$ cat config.mk
export PLATFORM = asap7
export DESIGN_NAME = gpio_in_filter_flat
export DESIGN_NICKNAME = d
export VERILOG_FILES = /design/src/rtl/gpio_in_filter_pkg.sv /design/src/rtl/gpio_in_filter_if.sv /design/src/rtl/gpio_in_filter_db_bit.sv /design/src/rtl/gpio_in_filter.sv /design/src/flat_wrapper.sv
export SDC_FILE = /design/constraint.sdc
export NUM_CORES = 1
export LEC_CHECK = 0
export BUFFER_PORTS_ARGS = -buffer_cell BUFx2_ASAP7_75t_R
export CAP_MARGIN = 20
export CORE_ASPECT_RATIO = 1.4
export CORE_MARGIN = 0.5
export CORE_UTILIZATION = 64
export CORNER = TC
export CTS_CLUSTER_SIZE = 14
export DETAILED_ROUTE_END_ITERATION = 8
export GPL_TIMING_DRIVEN = 0
export PLACE_DENSITY = 0.87
export SLEW_MARGIN = 5
export SYNTH_ARGS = -nofsm -noshare
export SYNTH_HDL_FRONTEND = slang
export SYNTH_SLANG_ARGS = --single-unit
$ cat constraint.sdc
# times in ps, capacitances in fF
create_clock -name clk_i -period 368 [get_ports clk_i]
set_input_delay 73.6 -clock clk_i [delete_from_list [all_inputs] [get_ports clk_i]]
set_output_delay 73.6 -clock clk_i [all_outputs]
set_load 1 [all_outputs]
$ cat src/rtl/gpio_in_filter_pkg.sv
// Shared defaults and sizing helpers for the GPIO input conditioning stage.
package gpio_in_pkg;

  localparam int GPIO_WIDTH        = 32;
  localparam int GPIO_TICK_DIV     = 1200;
  localparam int GPIO_STABLE_TICKS = 10;

  function automatic int cnt_w(input int stable_ticks);
    return $clog2(stable_ticks + 1);
  endfunction

endpackage

$ cat src/rtl/gpio_in_filter_if.sv
// Bundle of pad-side inputs and filtered outputs between the pads and the core.
interface gpio_in_filter_if
  import gpio_in_pkg::*;
#(
  parameter int WIDTH = GPIO_WIDTH
);

  logic [WIDTH-1:0] pad_i;
  logic [WIDTH-1:0] db_en_i;
  logic [WIDTH-1:0] gpio_o;
  logic [WIDTH-1:0] rise_o;
  logic [WIDTH-1:0] fall_o;
  logic             any_edge_o;

  modport slave (
    input  pad_i,
    input  db_en_i,
    output gpio_o,
    output rise_o,
    output fall_o,
    output any_edge_o
  );

  modport master (
    output pad_i,
    output db_en_i,
    input  gpio_o,
    input  rise_o,
    input  fall_o,
    input  any_edge_o
  );

endinterface

$ cat src/rtl/gpio_in_filter_db_bit.sv
// One GPIO bit: two-flop synchroniser, tick-based debounce counter, stable
// level register and registered rise/fall pulses.
module gpio_db_bit
  import gpio_in_pkg::*;
#(
  parameter int STABLE_TICKS = GPIO_STABLE_TICKS
) (
  input  logic clk,
  input  logic rst,
  input  logic tick,
  input  logic pad,
  input  logic db_en,
  output logic level,
  output logic rise,
  output logic fall
);

  localparam int CW = cnt_w(STABLE_TICKS);

  logic          s1;
  logic          s2;
  logic [CW-1:0] cnt;

  // Any cycle where the synchronised level matches the accepted level restarts
  // the count, so only an uninterrupted mismatch can reach acceptance.
  always_ff @(posedge clk) begin
    if (rst) begin
      s1    <= 1'b0;
      s2    <= 1'b0;
      cnt   <= '0;
      level <= 1'b0;
      rise  <= 1'b0;
      fall  <= 1'b0;
    end else begin
      s1   <= pad;
      s2   <= s1;
      rise <= 1'b0;
      fall <= 1'b0;
      if (!db_en) begin
        cnt <= '0;
        if (s2 != level) begin
          level <= s2;
          rise  <= s2;
          fall  <= ~s2;
        end
      end else if (s2 == level) begin
        cnt <= '0;
      end else if (tick) begin
        if (cnt == CW'(STABLE_TICKS - 1)) begin
          cnt   <= '0;
          level <= s2;
          rise  <= s2;
          fall  <= ~s2;
        end else begin
          cnt <= cnt + 1'b1;
        end
      end
    end
  end

endmodule

$ cat src/rtl/gpio_in_filter.sv
// GPIO input filter top: shared debounce prescaler, per-bit filters and the
// combined edge indication for the interrupt logic.
module gpio_in_filter
  import gpio_in_pkg::*;
#(
  parameter int WIDTH        = GPIO_WIDTH,
  parameter int TICK_DIV     = GPIO_TICK_DIV,
  parameter int STABLE_TICKS = GPIO_STABLE_TICKS
) (
  input  logic             clk_i,
  input  logic             rst_i,
  gpio_in_filter_if.slave  bus
);

  localparam int PW = $clog2(TICK_DIV);

  logic [PW-1:0]    count;
  logic             tick;
  logic [WIDTH-1:0] level;
  logic [WIDTH-1:0] rise;
  logic [WIDTH-1:0] fall;

  // tick is registered one count early so it is high while count sits at TICK_DIV-1.
  always_ff @(posedge clk_i) begin
    if (rst_i) begin
      count <= '0;
      tick  <= 1'b0;
    end else begin
      if (count == PW'(TICK_DIV - 1)) begin
        count <= '0;
      end else begin
        count <= count + 1'b1;
      end
      tick <= (count == PW'(TICK_DIV - 2));
    end
  end

  for (genvar i = 0; i < WIDTH; i++) begin : g_bit
    gpio_db_bit #(
      .STABLE_TICKS (STABLE_TICKS)
    ) u_bit (
      .clk   (clk_i),
      .rst   (rst_i),
      .tick  (tick),
      .pad   (bus.pad_i[i]),
      .db_en (bus.db_en_i[i]),
      .level (level[i]),
      .rise  (rise[i]),
      .fall  (fall[i])
    );
  end

  assign bus.gpio_o     = level;
  assign bus.rise_o     = rise;
  assign bus.fall_o     = fall;
  assign bus.any_edge_o = |(rise | fall);

endmodule

$ cat src/flat_wrapper.sv
// flat-port wrapper written by rule: the top's interface ports become plain ports
module gpio_in_filter_flat import gpio_in_pkg::*;
#(
  parameter int WIDTH        = GPIO_WIDTH,
  parameter int TICK_DIV     = GPIO_TICK_DIV,
  parameter int STABLE_TICKS = GPIO_STABLE_TICKS
)
  (clk_i, rst_i, bus_pad_i, bus_db_en_i, bus_gpio_o, bus_rise_o, bus_fall_o, bus_any_edge_o);
  gpio_in_filter_if #(.WIDTH(WIDTH)) bus_i ();
  input  logic clk_i;
  input  logic rst_i;
  input wire logic [$bits(bus_i.pad_i)-1:0] bus_pad_i;
  input wire logic [$bits(bus_i.db_en_i)-1:0] bus_db_en_i;
  output wire logic [$bits(bus_i.gpio_o)-1:0] bus_gpio_o;
  output wire logic [$bits(bus_i.rise_o)-1:0] bus_rise_o;
  output wire logic [$bits(bus_i.fall_o)-1:0] bus_fall_o;
  output wire logic [$bits(bus_i.any_edge_o)-1:0] bus_any_edge_o;
  assign bus_i.pad_i = bus_pad_i;
  assign bus_i.db_en_i = bus_db_en_i;
  assign bus_gpio_o = bus_i.gpio_o;
  assign bus_rise_o = bus_i.rise_o;
  assign bus_fall_o = bus_i.fall_o;
  assign bus_any_edge_o = bus_i.any_edge_o;
  gpio_in_filter #(.WIDTH(WIDTH), .TICK_DIV(TICK_DIV), .STABLE_TICKS(STABLE_TICKS)) u_core (.clk_i(clk_i), .rst_i(rst_i), .bus(bus_i));
endmodule
Yosys cells after proc, flatten, opt, wreduce, memory -nomap -nowiden
Index checks and enable logic that the tools add are counted.
Word-level totals
  bits in registers: 300
  latch bits: 0
  memory bits (writable): 0
  ROM bits: 0
  input port bits: 66
  output and inout port bits: 97
  word-level logic and storage cells: 1096
  memories kept: 0
Cells by class
  $add $sub $neg: 33
  multiply operators: 0
  div/mod/pow operators: 0
  order comparisons: 0
  eq/ne operators: 194
  shifts and indexed selects: 0
  mux-type cells: 512
  bitwise gates (word level): 65
  reductions and logical operators: 98
Operators by type and width (count)
  1-bit two-way mux: 480
  4-bit by 1-bit adder with 4-bit output (second input constant): 32
  4-bit == test (second input constant): 32
  4-bit two-way mux: 32
  2-bit by 1-bit != test with 1-bit output (second input constant): 64
  4-bit AND reduction: 32
  3-bit OR reduction: 32
  2-bit != test (second input constant): 32
  1-bit inverter: 64
  2-bit nonzero test: 32
  1-bit == test: 32
  1-bit != test: 32
  32-bit OR: 1
  32-bit OR reduction: 1
  11-bit == test (second input constant): 2
  11-bit by 1-bit adder with 11-bit output (second input constant): 1
  2-bit OR reduction: 1

Longest topological paths before layout
Gate-level depths: netlist (run 1).
  depth after elaboration: 5
  depth in mapped cells: 6
  mapped depth without buffers: 4

Hierarchy
A second synthesis (run 1) with hierarchy kept.
Second synthesis, totals
  cell total of the unflattened synthesis: 1481
  area, all modules: 198.871 µm²
Modules (own cells, without submodules)
  gpio_db_bit: instances 32, cells each 44, area an instance 5.919 µm², seq. area each 2.624 µm²
  gpio_in_filter: instances 1, cells each 73, area an instance 9.448 µm², seq. area each 3.499 µm²

Least setup slack after synthesis (run 1)
No wires, ideal clock.
  path kind: register to output
  start point: register u_core.g_bit[6].u_bit.fall
  end point: output bus_any_edge_o
  arrival time: 164.2 ps
  data required time: 294.4 ps
  slack: 130.2 ps
  cell stages (with the launch flop): 5
  path buffers: 0
  cells stage by stage: DFFHQNx1 AND4x1 AND5x1 AND4x1 NAND2x1
On the way
  cells in the longest elaborated chain, start to end: 2
Ends and longest elaborated chain
  from (decl): line gpio_in_filter_db_bit.sv:15  | output logic fall
  from (signal assigned): line gpio_in_filter_db_bit.sv:44  | fall <= ~s2;
  from (signal assigned): line gpio_in_filter_db_bit.sv:53  | fall <= ~s2;
  32-bit OR: line gpio_in_filter.sv:56  | assign bus.any_edge_o = |(rise | fall);
  32-bit OR reduction: line gpio_in_filter.sv:56
  to (decl): line flat_wrapper.sv:17  | output wire logic [$bits(bus_i.any_edge_o)-1:0] bus_any_edge_o;
Every way passes these cells.

Worst setup path after layout (run 1)
  start point: register u_core.g_bit[18].u_bit.rise
  end point: output bus_any_edge_o
On the way
  cells in the longest elaborated chain, start to end: 2
Ends and longest elaborated chain
  from (decl): line gpio_in_filter_db_bit.sv:14  | output logic rise,
  from (signal assigned): line gpio_in_filter_db_bit.sv:32  | rise <= 1'b0;
  from (signal assigned): line gpio_in_filter_db_bit.sv:37  | rise <= 1'b0;
  from (signal assigned): line gpio_in_filter_db_bit.sv:43  | rise <= s2;
  32-bit OR: line gpio_in_filter.sv:56
  32-bit OR reduction: line gpio_in_filter.sv:56
Every way passes these cells.

==> results of run 1 <==
cells in the mapped netlist:
library cell	number
OR4x1	22
OR5x1	33
OR2x2	2
BUFx6f	5
AOI21x1	39
XOR2x2	67
BUFx12f	1
AND2x2	93
DFFHQNx1	300
NOR2x1	130
INVx2	1
OAI21x1	15
BUFx4f	3
BUFx3	6
OR3x1	15
AND2x4	2
OA21x2	89
AND5x1	9
AND4x2	62
XNOR2x2	13
OA211x2	45
INVx1	227
AND3x1	77
NAND2x1	57
AND4x1	13
AO21x1	45
AO32x1	13
BUFx2	117
layer usage:
layer	vias up	wire length, µm	GRT usage
M1	5358	-	-
M2	6966	1235	0.2705
M3	676	1989	0.2928
M4	151	332	0.02423
M5	4	124	0.03559
M6	2	0	0
M7	-	0	0
through the flow:
| step | TNS, ps | utilization | std cells | power, W |
|---|---|---|---|---|
| 2_1_floorplan | 0 | - | 1501 | 0.001124 |
| 3_3_place_gp | 0 | 0.7023 | 1814 | 0.001164 |
| 3_5_place_dp | 0 | 0.7023 | 1814 | 0.001166 |
| 4_1_cts | -27.09 | 0.7398 | 1909 | 0.001897 |
| 5_1_grt | -33.75 | 0.7398 | 1909 | 0.001933 |
| 6_report | -21.80 | 0.7398 | 1909 | 0.001895 |
power by group:
part / switching (W) / leakage (nW) / total (W) / internal (W)
Combinational: 0.0000610 / 137 / 0.000139 / 0.0000777
Clock: 0.000334 / 11.0 / 0.000753 / 0.000419
Sequential: 0.0000165 / 66.4 / 0.00100 / 0.000987
timing repair:
item	4_1_cts	5_1_grt
hold buffers	33	0
setup buffers	2	0
endpoints found under the hold margin	34	0
pin swaps	4	4
setup endpoints to repair	1	1
gates resized for setup	3	1
kinds of logic after synthesis:
group	after synthesis	synth area share
simple gates	515	0.2492
xor+xnor	80	0.06563
compound gates	246	0.1334
flops	300	0.4475
buf+inv	360	0.1043
worst max-delay path by stage:
| stage | endpoint | slack (ps) | cells past startpoint |
|---|---|---|---|
| finish | bus_any_edge_o | -22 | 5 |
| global placement | bus_any_edge_o | 66 | 5 |
| floorplan | bus_any_edge_o | 130 | 4 |
| CTS | bus_any_edge_o | -27 | 5 |
| global route | bus_any_edge_o | -34 | 5 |
| detailed placement | bus_any_edge_o | 66 | 5 |
area by class of cell:
type,count,area [µm²],area share
multi-input cells,841,87.83,0.3939
clock buffers,59,8.456,0.03792
well taps,152,4.432,0.01988
plain buffers,132,10.40,0.04662
inverters,228,9.987,0.04479
repair buffers,196,14.33,0.06427
clock inverters,1,0.07290,0.0003269
flip-flops and latches,300,87.48,0.3923
sequential cells by signal (all words and copies together), names as in the netlist:
signal / cells
u_core.g_bit.u_bit.cnt: 128
u_core.tick: 1
u_core.g_bit.u_bit.level: 32
u_core.count: 11
u_core.g_bit.u_bit.rise: 32
u_core.g_bit.u_bit.s2: 32
u_core.g_bit.u_bit.fall: 32
u_core.g_bit.u_bit.s1: 32
tightest hold or removal path, cell delays in order:
cell     delay, ps
BUFx2           17
NAND2x1         12
AND4x1          19
==> reports/results.ini, run 1 <==
[status]
outcome = finished with violations
violations = negative setup slack

[final_layout]
drive_gt1_frac = 0.4354
syn2layout_area_growth_pct = 14.07
final_cell_area_um2 = 223.0
diodes = 0
num-fill-cells = 1448
fin_nets = 1799
mostFrequentLayoutCells = BUFx2, DFFHQNx1, INVx1
final_common_cell = BUFx2

[sta]
fin_crit_ps = 389.8
hold_viol = 0
rsz0062_at_grt = true
worst_pin_slew_ps = 72.19
maxSlewViolCount = 0
slew_headroom = 0.7744
setup_viol_count_final = 1
finalClockSkew_ps = 6.735
fmax_ghz = 2.565
period_share = 1.059
setup_ws_ps = -21.80
hold_ws_ps = 12.99

[worst_setup_path]
critPathTopFamily = simple AND/OR/NAND/NOR gates
critPathKind = reg -> out
reg2reg_depth = 5
crit_required_ps = 294
worst-path-buf-inv = 1
crit_path_cell_trace = AND4x2 -> AND5x2 -> AND4x2 -> NAND2x1 -> BUFx3
arrival_ps = 316
start_kind = flop
cp_common_cell = AND4x2
critPathMaxStageDelay_ps = 59
cp-startpoint = u_core.g_bit[18].u_bit.rise
rr_endpoint = u_core.g_bit[13].u_bit.cnt[0]
reg2reg_slack_ps = 116
critPathMaxFanout = 2
reg2reg_from = u_core.tick
slowest_stage = DFFHQNx1
endpoint_kind = primary output

[power_and_ir_drop]
power_density_nw_per_um2 = 8498
peakVddDrop_v = 0.003532
p_leak_nw = 214.3

[yosys]
syn_inst = 1501
synth_area_per_cell_um2 = 0.1302
synth_top_area_share = 0.4475
synth_cell_types = 28
ys_seq_area_frac = 0.4475
syn-num-nets = 1567
yosys.area.top_type = DFFHQNx1
synthTopCellsByArea = DFFHQNx1, NOR2x1, XOR2x2
synth.cell_area_um2 = 195.5
ys_seq_elements = 300
ys_warn_count = 1

[floorplan]
design.die.area_um2 = 341.9
die_w_um = 15.77
start_util = 0.6486
pin_count = 163
die_h_um = 21.68
core_um2 = 301.4
rows = 76

[place]
place.gp.congestion = 0.5821
port_buffers = 161
placed_area_um2 = 211.7
dp_hpwl_mm = 2.712
pre_cts_ws_ps = 66.29

[grt]
grt_pass1_wl_mm = 5.791
grt_start_max_net_pins = 13
grt_usage = 0.1292
grt_pass1_vias = 12695
grt_overflow = 0

[worst_hold_path]
hp-start = bus_db_en_i[26]
holdCritPathClass = in -> reg
whs_path_depth = 3
hold_path_end = u_core.g_bit[26].u_bit.fall

[drt]
vias_per_cell = 6.892
drc = 0
firstDrtPassIters = 5
drtIter0Drc = 266
wl_per_cell_um = 1.929
ant_nets = 0
finalWirelength_mm = 3.682
vias = 13157

[clock_tree]
cts_root_buffer = BUFx4
path_clk_slew_ps = 17
cts-htree-levels = 2
cts.sinks = 300
cts_buffers = 34
cts_tree = built
worstSkewPairLatency_ps = 95
clockBufferDepth = 3

[run]
drv_cap = 0

Note: power is estimated with default switching activity, not from simulation.
==> inputs of run 2 (changes only) <==
ABC_AREA = 1   (was default)
==> run 2 against run 1 <==
The run now ends clean. Final cell count rose by 7.5%. Global-route usage shrank 0.45 points. Count of clock-buffer cells in the layout is 1 higher. Combinational power down 5%. Utilization is 0.15 points lower. Final area is 5.8% higher. Total power grew 0.83%. Flip-flop and latch count is the same. Synthesized cell count up 9.4%. Critical path type unchanged. Critical endpoint unchanged. Largest cell class unchanged.
==> reports/results.ini, run 2 <==
[status]
outcome = finished, final reports clean

[place]
pre_cts_ws_ps = 82.20
dp_hpwl_mm = 2.722
place.gp.congestion = 0.5583
dp.cells = 1959
placed_area_um2 = 224.5
port_buffers = 161

[grt]
grt_start_max_net_pins = 13
grt_overflow = 0
grt_pass1_wl_mm = 5.890
grt_pass1_vias = 12790
grt_usage = 0.1247

[final_layout]
final_common_cell = BUFx2
syn2layout_area_growth_pct = 13.29
largest_register_ffs = 128
mostFrequentLayoutCells = BUFx2, DFFHQNx1, INVx1
drive_gt1_frac = 0.3532
final_cell_area_um2 = 235.9
fin_nets = 1939
diodes = 0
layoutNonFillerInstCount = 2053
regMostFlops = u_core.g_bit.u_bit.cnt

[worst_hold_path]
holdCritPathClass = in -> reg
hp-start = bus_db_en_i[18]

[floorplan]
design.die.area_um2 = 363.0
core_um2 = 319.6
pin_count = 163
start_util = 0.6517
die_w_um = 16.25
rows = 78
die_h_um = 22.34

[worst_setup_path]
reg2reg_from = u_core.tick
endpoint_kind = primary output
worst-path-buf-inv = 1
crit_required_ps = 294
arrival_ps = 280
cp_common_cell = NAND2x1
critPathMaxFanout = 2
crit_path_cell_trace = NAND2x1 -> NOR2x1 -> NAND2x1 -> NOR2x1 -> AND2x2 -> NAND2x1 -> BUFx3
critPathTopFamily = simple AND/OR/NAND/NOR gates
start_kind = flop
cp-startpoint = u_core.g_bit[29].u_bit.rise
critPathKind = reg -> out
critPathMaxStageDelay_ps = 59
slowest_stage = DFFHQNx1

[drt]
finalWirelength_mm = 3.630
vias = 12750
wl_per_cell_um = 1.768
firstDrtPassIters = 4
ant_nets = 0
vias_per_cell = 6.210
drc = 0
drtIter0Drc = 195

[sta]
hold_viol = 0
fin_crit_ps = 353.8
maxSlewViolCount = 0
worst_pin_slew_ps = 91.45
setup_viol_count_final = 0
rsz0062_at_grt = true
hold_ws_ps = 7.706
finalClockSkew_ps = 6.586
slew_headroom = 0.7142
setup_ws_ps = 14.24
period_share = 0.9613
fmax_ghz = 2.827

[yosys]
synthTopCellsByArea = DFFHQNx1, NAND2x1, NOR2x1
ys_seq_area_frac = 0.4201
ys_warn_count = 1
syn-num-nets = 1708
synth_common_cells = DFFHQNx1, INVx1, NAND2x1
post-synth-top-count-cell = DFFHQNx1
synth_top_area_share = 0.4201
synth_area_per_cell_um2 = 0.1268
synthArstFlopShare = 0
yosys.area.top_type = DFFHQNx1
synth.cell_area_um2 = 208.3
syn_inst = 1642
ys_seq_elements = 300
synth_cell_types = 36
synthFlopType = DFFHQNx1

[clock_tree]
clockBufferDepth = 3
cts_buffers = 35
cts-htree-levels = 2
worstSkewPairLatency_ps = 95
path_clk_slew_ps = 16
cts.sinks = 300
cts_tree = built
cts_root_buffer = BUFx4
cts_setup_buffers = 0

[power_and_ir_drop]
peakVddDrop_v = 0.003596
finalPower_w = 0.001911
power_density_nw_per_um2 = 8099
p_leak_nw = 225.4

[run]
drv_cap = 0

==> run 2: final timing paths <==
kind | endpoint | slack [ps] | depth (start not counted)
max | bus_any_edge_o | 14 | 7
min | u_core.g_bit[18].u_bit.level | 8 | 3
max reg2reg | u_core.g_bit[22].u_bit.rise | 126 | 7
min reg2reg | u_core.g_bit[1].u_bit.s2 | 45 | 1
==> run 2: final cells by class <==
class,instances,area [µm²]
Multi-Input combinational cell,938,97.54
Sequential cell,300,87.48
Fill cell,1567,83.63
Timing Repair Buffer,194,14.16
Inverter,276,12.19
Buffer,128,11.05
Clock buffer,60,8.894
Tap cell,156,4.549
Clock inverter,1,0.07290
==> run 2: tightest hold or removal path, cell delays in order <==
cell,delay (ps)
BUFx2,19
AOI21x1,14
OAI21x1,9
==> run 2: power by group <==
| part | leakage, nW | internal, W | switching [W] |
|---|---|---|---|
| clock network | 11.8 | 0.000448 | 0.000333 |
| registers | 66.2 | 0.000986 | 0.0000120 |
| logic | 147 | 0.0000633 | 0.0000689 |
| total | 225 | 0.00150 | 0.000414 |
==> run 2: layer usage <==
metal / up-vias / routed length, µm / track usage
M3: 581 / 1999 / 0.2893
M7: - / 0 / 0
M5: 0 / 104 / 0.02851
M4: 127 / 326 / 0.02662
M1: 5323 / - / -
M2: 6719 / 1200 / 0.2547
M6: 0 / 0 / 0
==> run 2: cells by family (layout without fill, tap and decap cells) <==
family | Yosys count | after routing | share of synthesized area
AND/OR/NAND/NOR | 746 | 746 | 0.3469
buffers and inverters | 404 | 659 | 0.1116
flip-flops | 300 | 300 | 0.4201
AO/OA/AOI/OAI | 118 | 118 | 0.06336
XOR/XNOR | 74 | 74 | 0.05811
==> run 2: what timing repair did <==
item | in CTS | in global routing
gates resized for setup | 0 | 1
endpoints found under the hold margin | 37 | 0
endpoints found under the setup margin | 0 | 1
hold buffers | 33 | 0
==> run 2: stage by stage <==
step / setup TNS, ps / util
5_1_grt: -3.480 / 0.7383
4_1_cts: 0 / 0.7383
2_1_floorplan: 0 / -
3_3_place_gp: 0 / 0.7027
6_report: 0 / 0.7383
3_5_place_dp: 0 / 0.7027
==> inputs of run 3 (changes only) <==
BUFFER_PORTS_ARGS = default   (was -buffer_cell BUFx2_ASAP7_75t_R)
CORE_UTILIZATION = 65   (was 64)
DONT_BUFFER_PORTS = 1   (was default)
GPL_TIMING_DRIVEN = default   (was 0)
PLACE_DENSITY = 0.84   (was 0.87)
==> run 3 against run 2 <==
Final area fell by 7.4%. Die area down 1.4%. Utilization shrank 5.0 points. Combinational power decreased by 17%. Worst setup slack improved by 10 ps. Global-route usage is 2.2 points lower. Via count decreased by 10%. Clock skew down 0.85 ps. First-iteration DRC count down 33%. Final cell count is 11% lower. Sequential power about the same. Clock power decreased by 4.7%.
==> reports/results.ini, run 3 (synthesized netlist as in run 2, its figures left out) <==
[worst_setup_path]
critPathMaxFanout = 2
start_kind = flop
endpoint_kind = primary output
arrival_ps = 270
crit_required_ps = 294
critPathKind = reg -> out

[power_and_ir_drop]
finalPower_w = 0.001851
peakVddDrop_v = 0.003206
p_leak_nw = 194.5
power_density_nw_per_um2 = 8475

[worst_hold_path]
holdCritPathClass = in -> reg

[clock_tree]
hold_buffers = 97
cts_setup_buffers = 0
ctsResizeCount = 0
cts-htree-levels = 2
path_clk_slew_ps = 16
cts_buffers = 34
cts_root_buffer = BUFx4
worstSkewPairLatency_ps = 94
clockBufferDepth = 3
cts_tree = built
cts.sinks = 300

[final_layout]
diodes = 0
syn2layout_area_growth_pct = 4.879
largest_register_ffs = 128
final_common_cell = DFFHQNx1
regMostFlops = u_core.g_bit.u_bit.cnt
drive_gt1_frac = 0.2689
mostFrequentLayoutCells = DFFHQNx1, INVx1, NAND2x1
fin_nets = 1722

[floorplan]
core_um2 = 317.3
pin_count = 163
design.die.area_um2 = 357.7
rows = 78
die_w_um = 16.13
die_h_um = 22.18
start_util = 0.6564

[sta]
period_share = 0.9328
fmax_ghz = 2.913
tns_ps = 0
worst_pin_slew_ps = 237.0
slew_headroom = 0.2595
maxSlewViolCount = 0
finalClockSkew_ps = 5.739
setup_viol_count_final = 0
hold_viol = 0
fin_crit_ps = 343.3
rsz0062_at_grt = false

[grt]
grt_start_max_net_pins = 44
grt_overflow = 0
grt_pass1_vias = 11512
grt_usage = 0.1024
grt_pass1_wl_mm = 4.950

[drt]
vias = 11479
vias_per_cell = 6.262
drc = 0
drtIter0Drc = 131
ant_nets = 0
wl_per_cell_um = 1.606
finalWirelength_mm = 2.944
firstDrtPassIters = 4

[status]
outcome = finished, final reports clean

[place]
place.gp.congestion = 0.5509
dp_hpwl_mm = 2.162
port_buffers = 0

[run]
drv_cap = 0

[run 3: final timing paths]
path | start | end | slack (ps) | cells past startpoint
max reg2reg | u_core.tick | u_core.g_bit[29].u_bit.fall | 78 | 6
min reg2reg | u_core.g_bit[21].u_bit.s1 | u_core.g_bit[21].u_bit.s2 | 47 | 1
min | bus_db_en_i[26] | u_core.g_bit[26].u_bit.fall | 7 | 3
max | u_core.g_bit[6].u_bit.fall | bus_any_edge_o | 25 | 6
[run 3: metal layers]
layer / track usage / vias to the layer above / wire length, µm
M2: 0.2075 / 6048 / 1054
M7: 0 / - / 0
M5: 0.02429 / 0 / 100
M6: 0 / 0 / 0
M1: - / 4882 / -
M4: 0.02766 / 128 / 213
M3: 0.2344 / 421 / 1575
[run 3: stage by stage]
stage / hold slack, ps / worst slack (ps) / utilization / cells / instance area, µm²
2_1_floorplan: 48.20 / 138.1 / - / 1642 / 208.3
3_3_place_gp: 48.25 / 83.88 / 0.6395 / 1678 / 202.9
3_5_place_dp: 48.39 / 82.12 / 0.6395 / 1678 / 202.9
4_1_cts: 0.4958 / 12.99 / 0.6882 / 1832 / 218.4
5_1_grt: 0.1043 / 4.077 / 0.6884 / 1833 / 218.4
6_report: 7.066 / 24.73 / 0.6884 / 1833 / 218.4
[run 3: final cells by class]
cell class | instances | area [µm²]
clock buffer | 57 | 8.369
fill | 1519 | 98.87
inverter | 276 | 12.20
multi-input combinational | 938 | 97.54
sequential | 300 | 87.51
tap | 156 | 4.549
timing repair buffer | 106 | 8.252
[run 3: worst max-delay path: stages (launching register included)]
cell and delay (ps):
DFFHQNx1 58, NAND2x1 28, NOR2x1 19, NAND2x1 17, NOR2x1 17, AND2x2 23, NAND2x1 11
[run 3: where the power goes]
| group | switching (W) | internal (W) | total, W | leakage [nW] |
|---|---|---|---|---|
| clock network | 0.000325 | 0.000419 | 0.000744 | 11.0 |
| registers | 0.0000119 | 0.000986 | 0.000998 | 66.3 |
| logic | 0.0000593 | 0.0000502 | 0.000110 | 117 |
| total | 0.000396 | 0.00146 | 0.00185 | 195 |
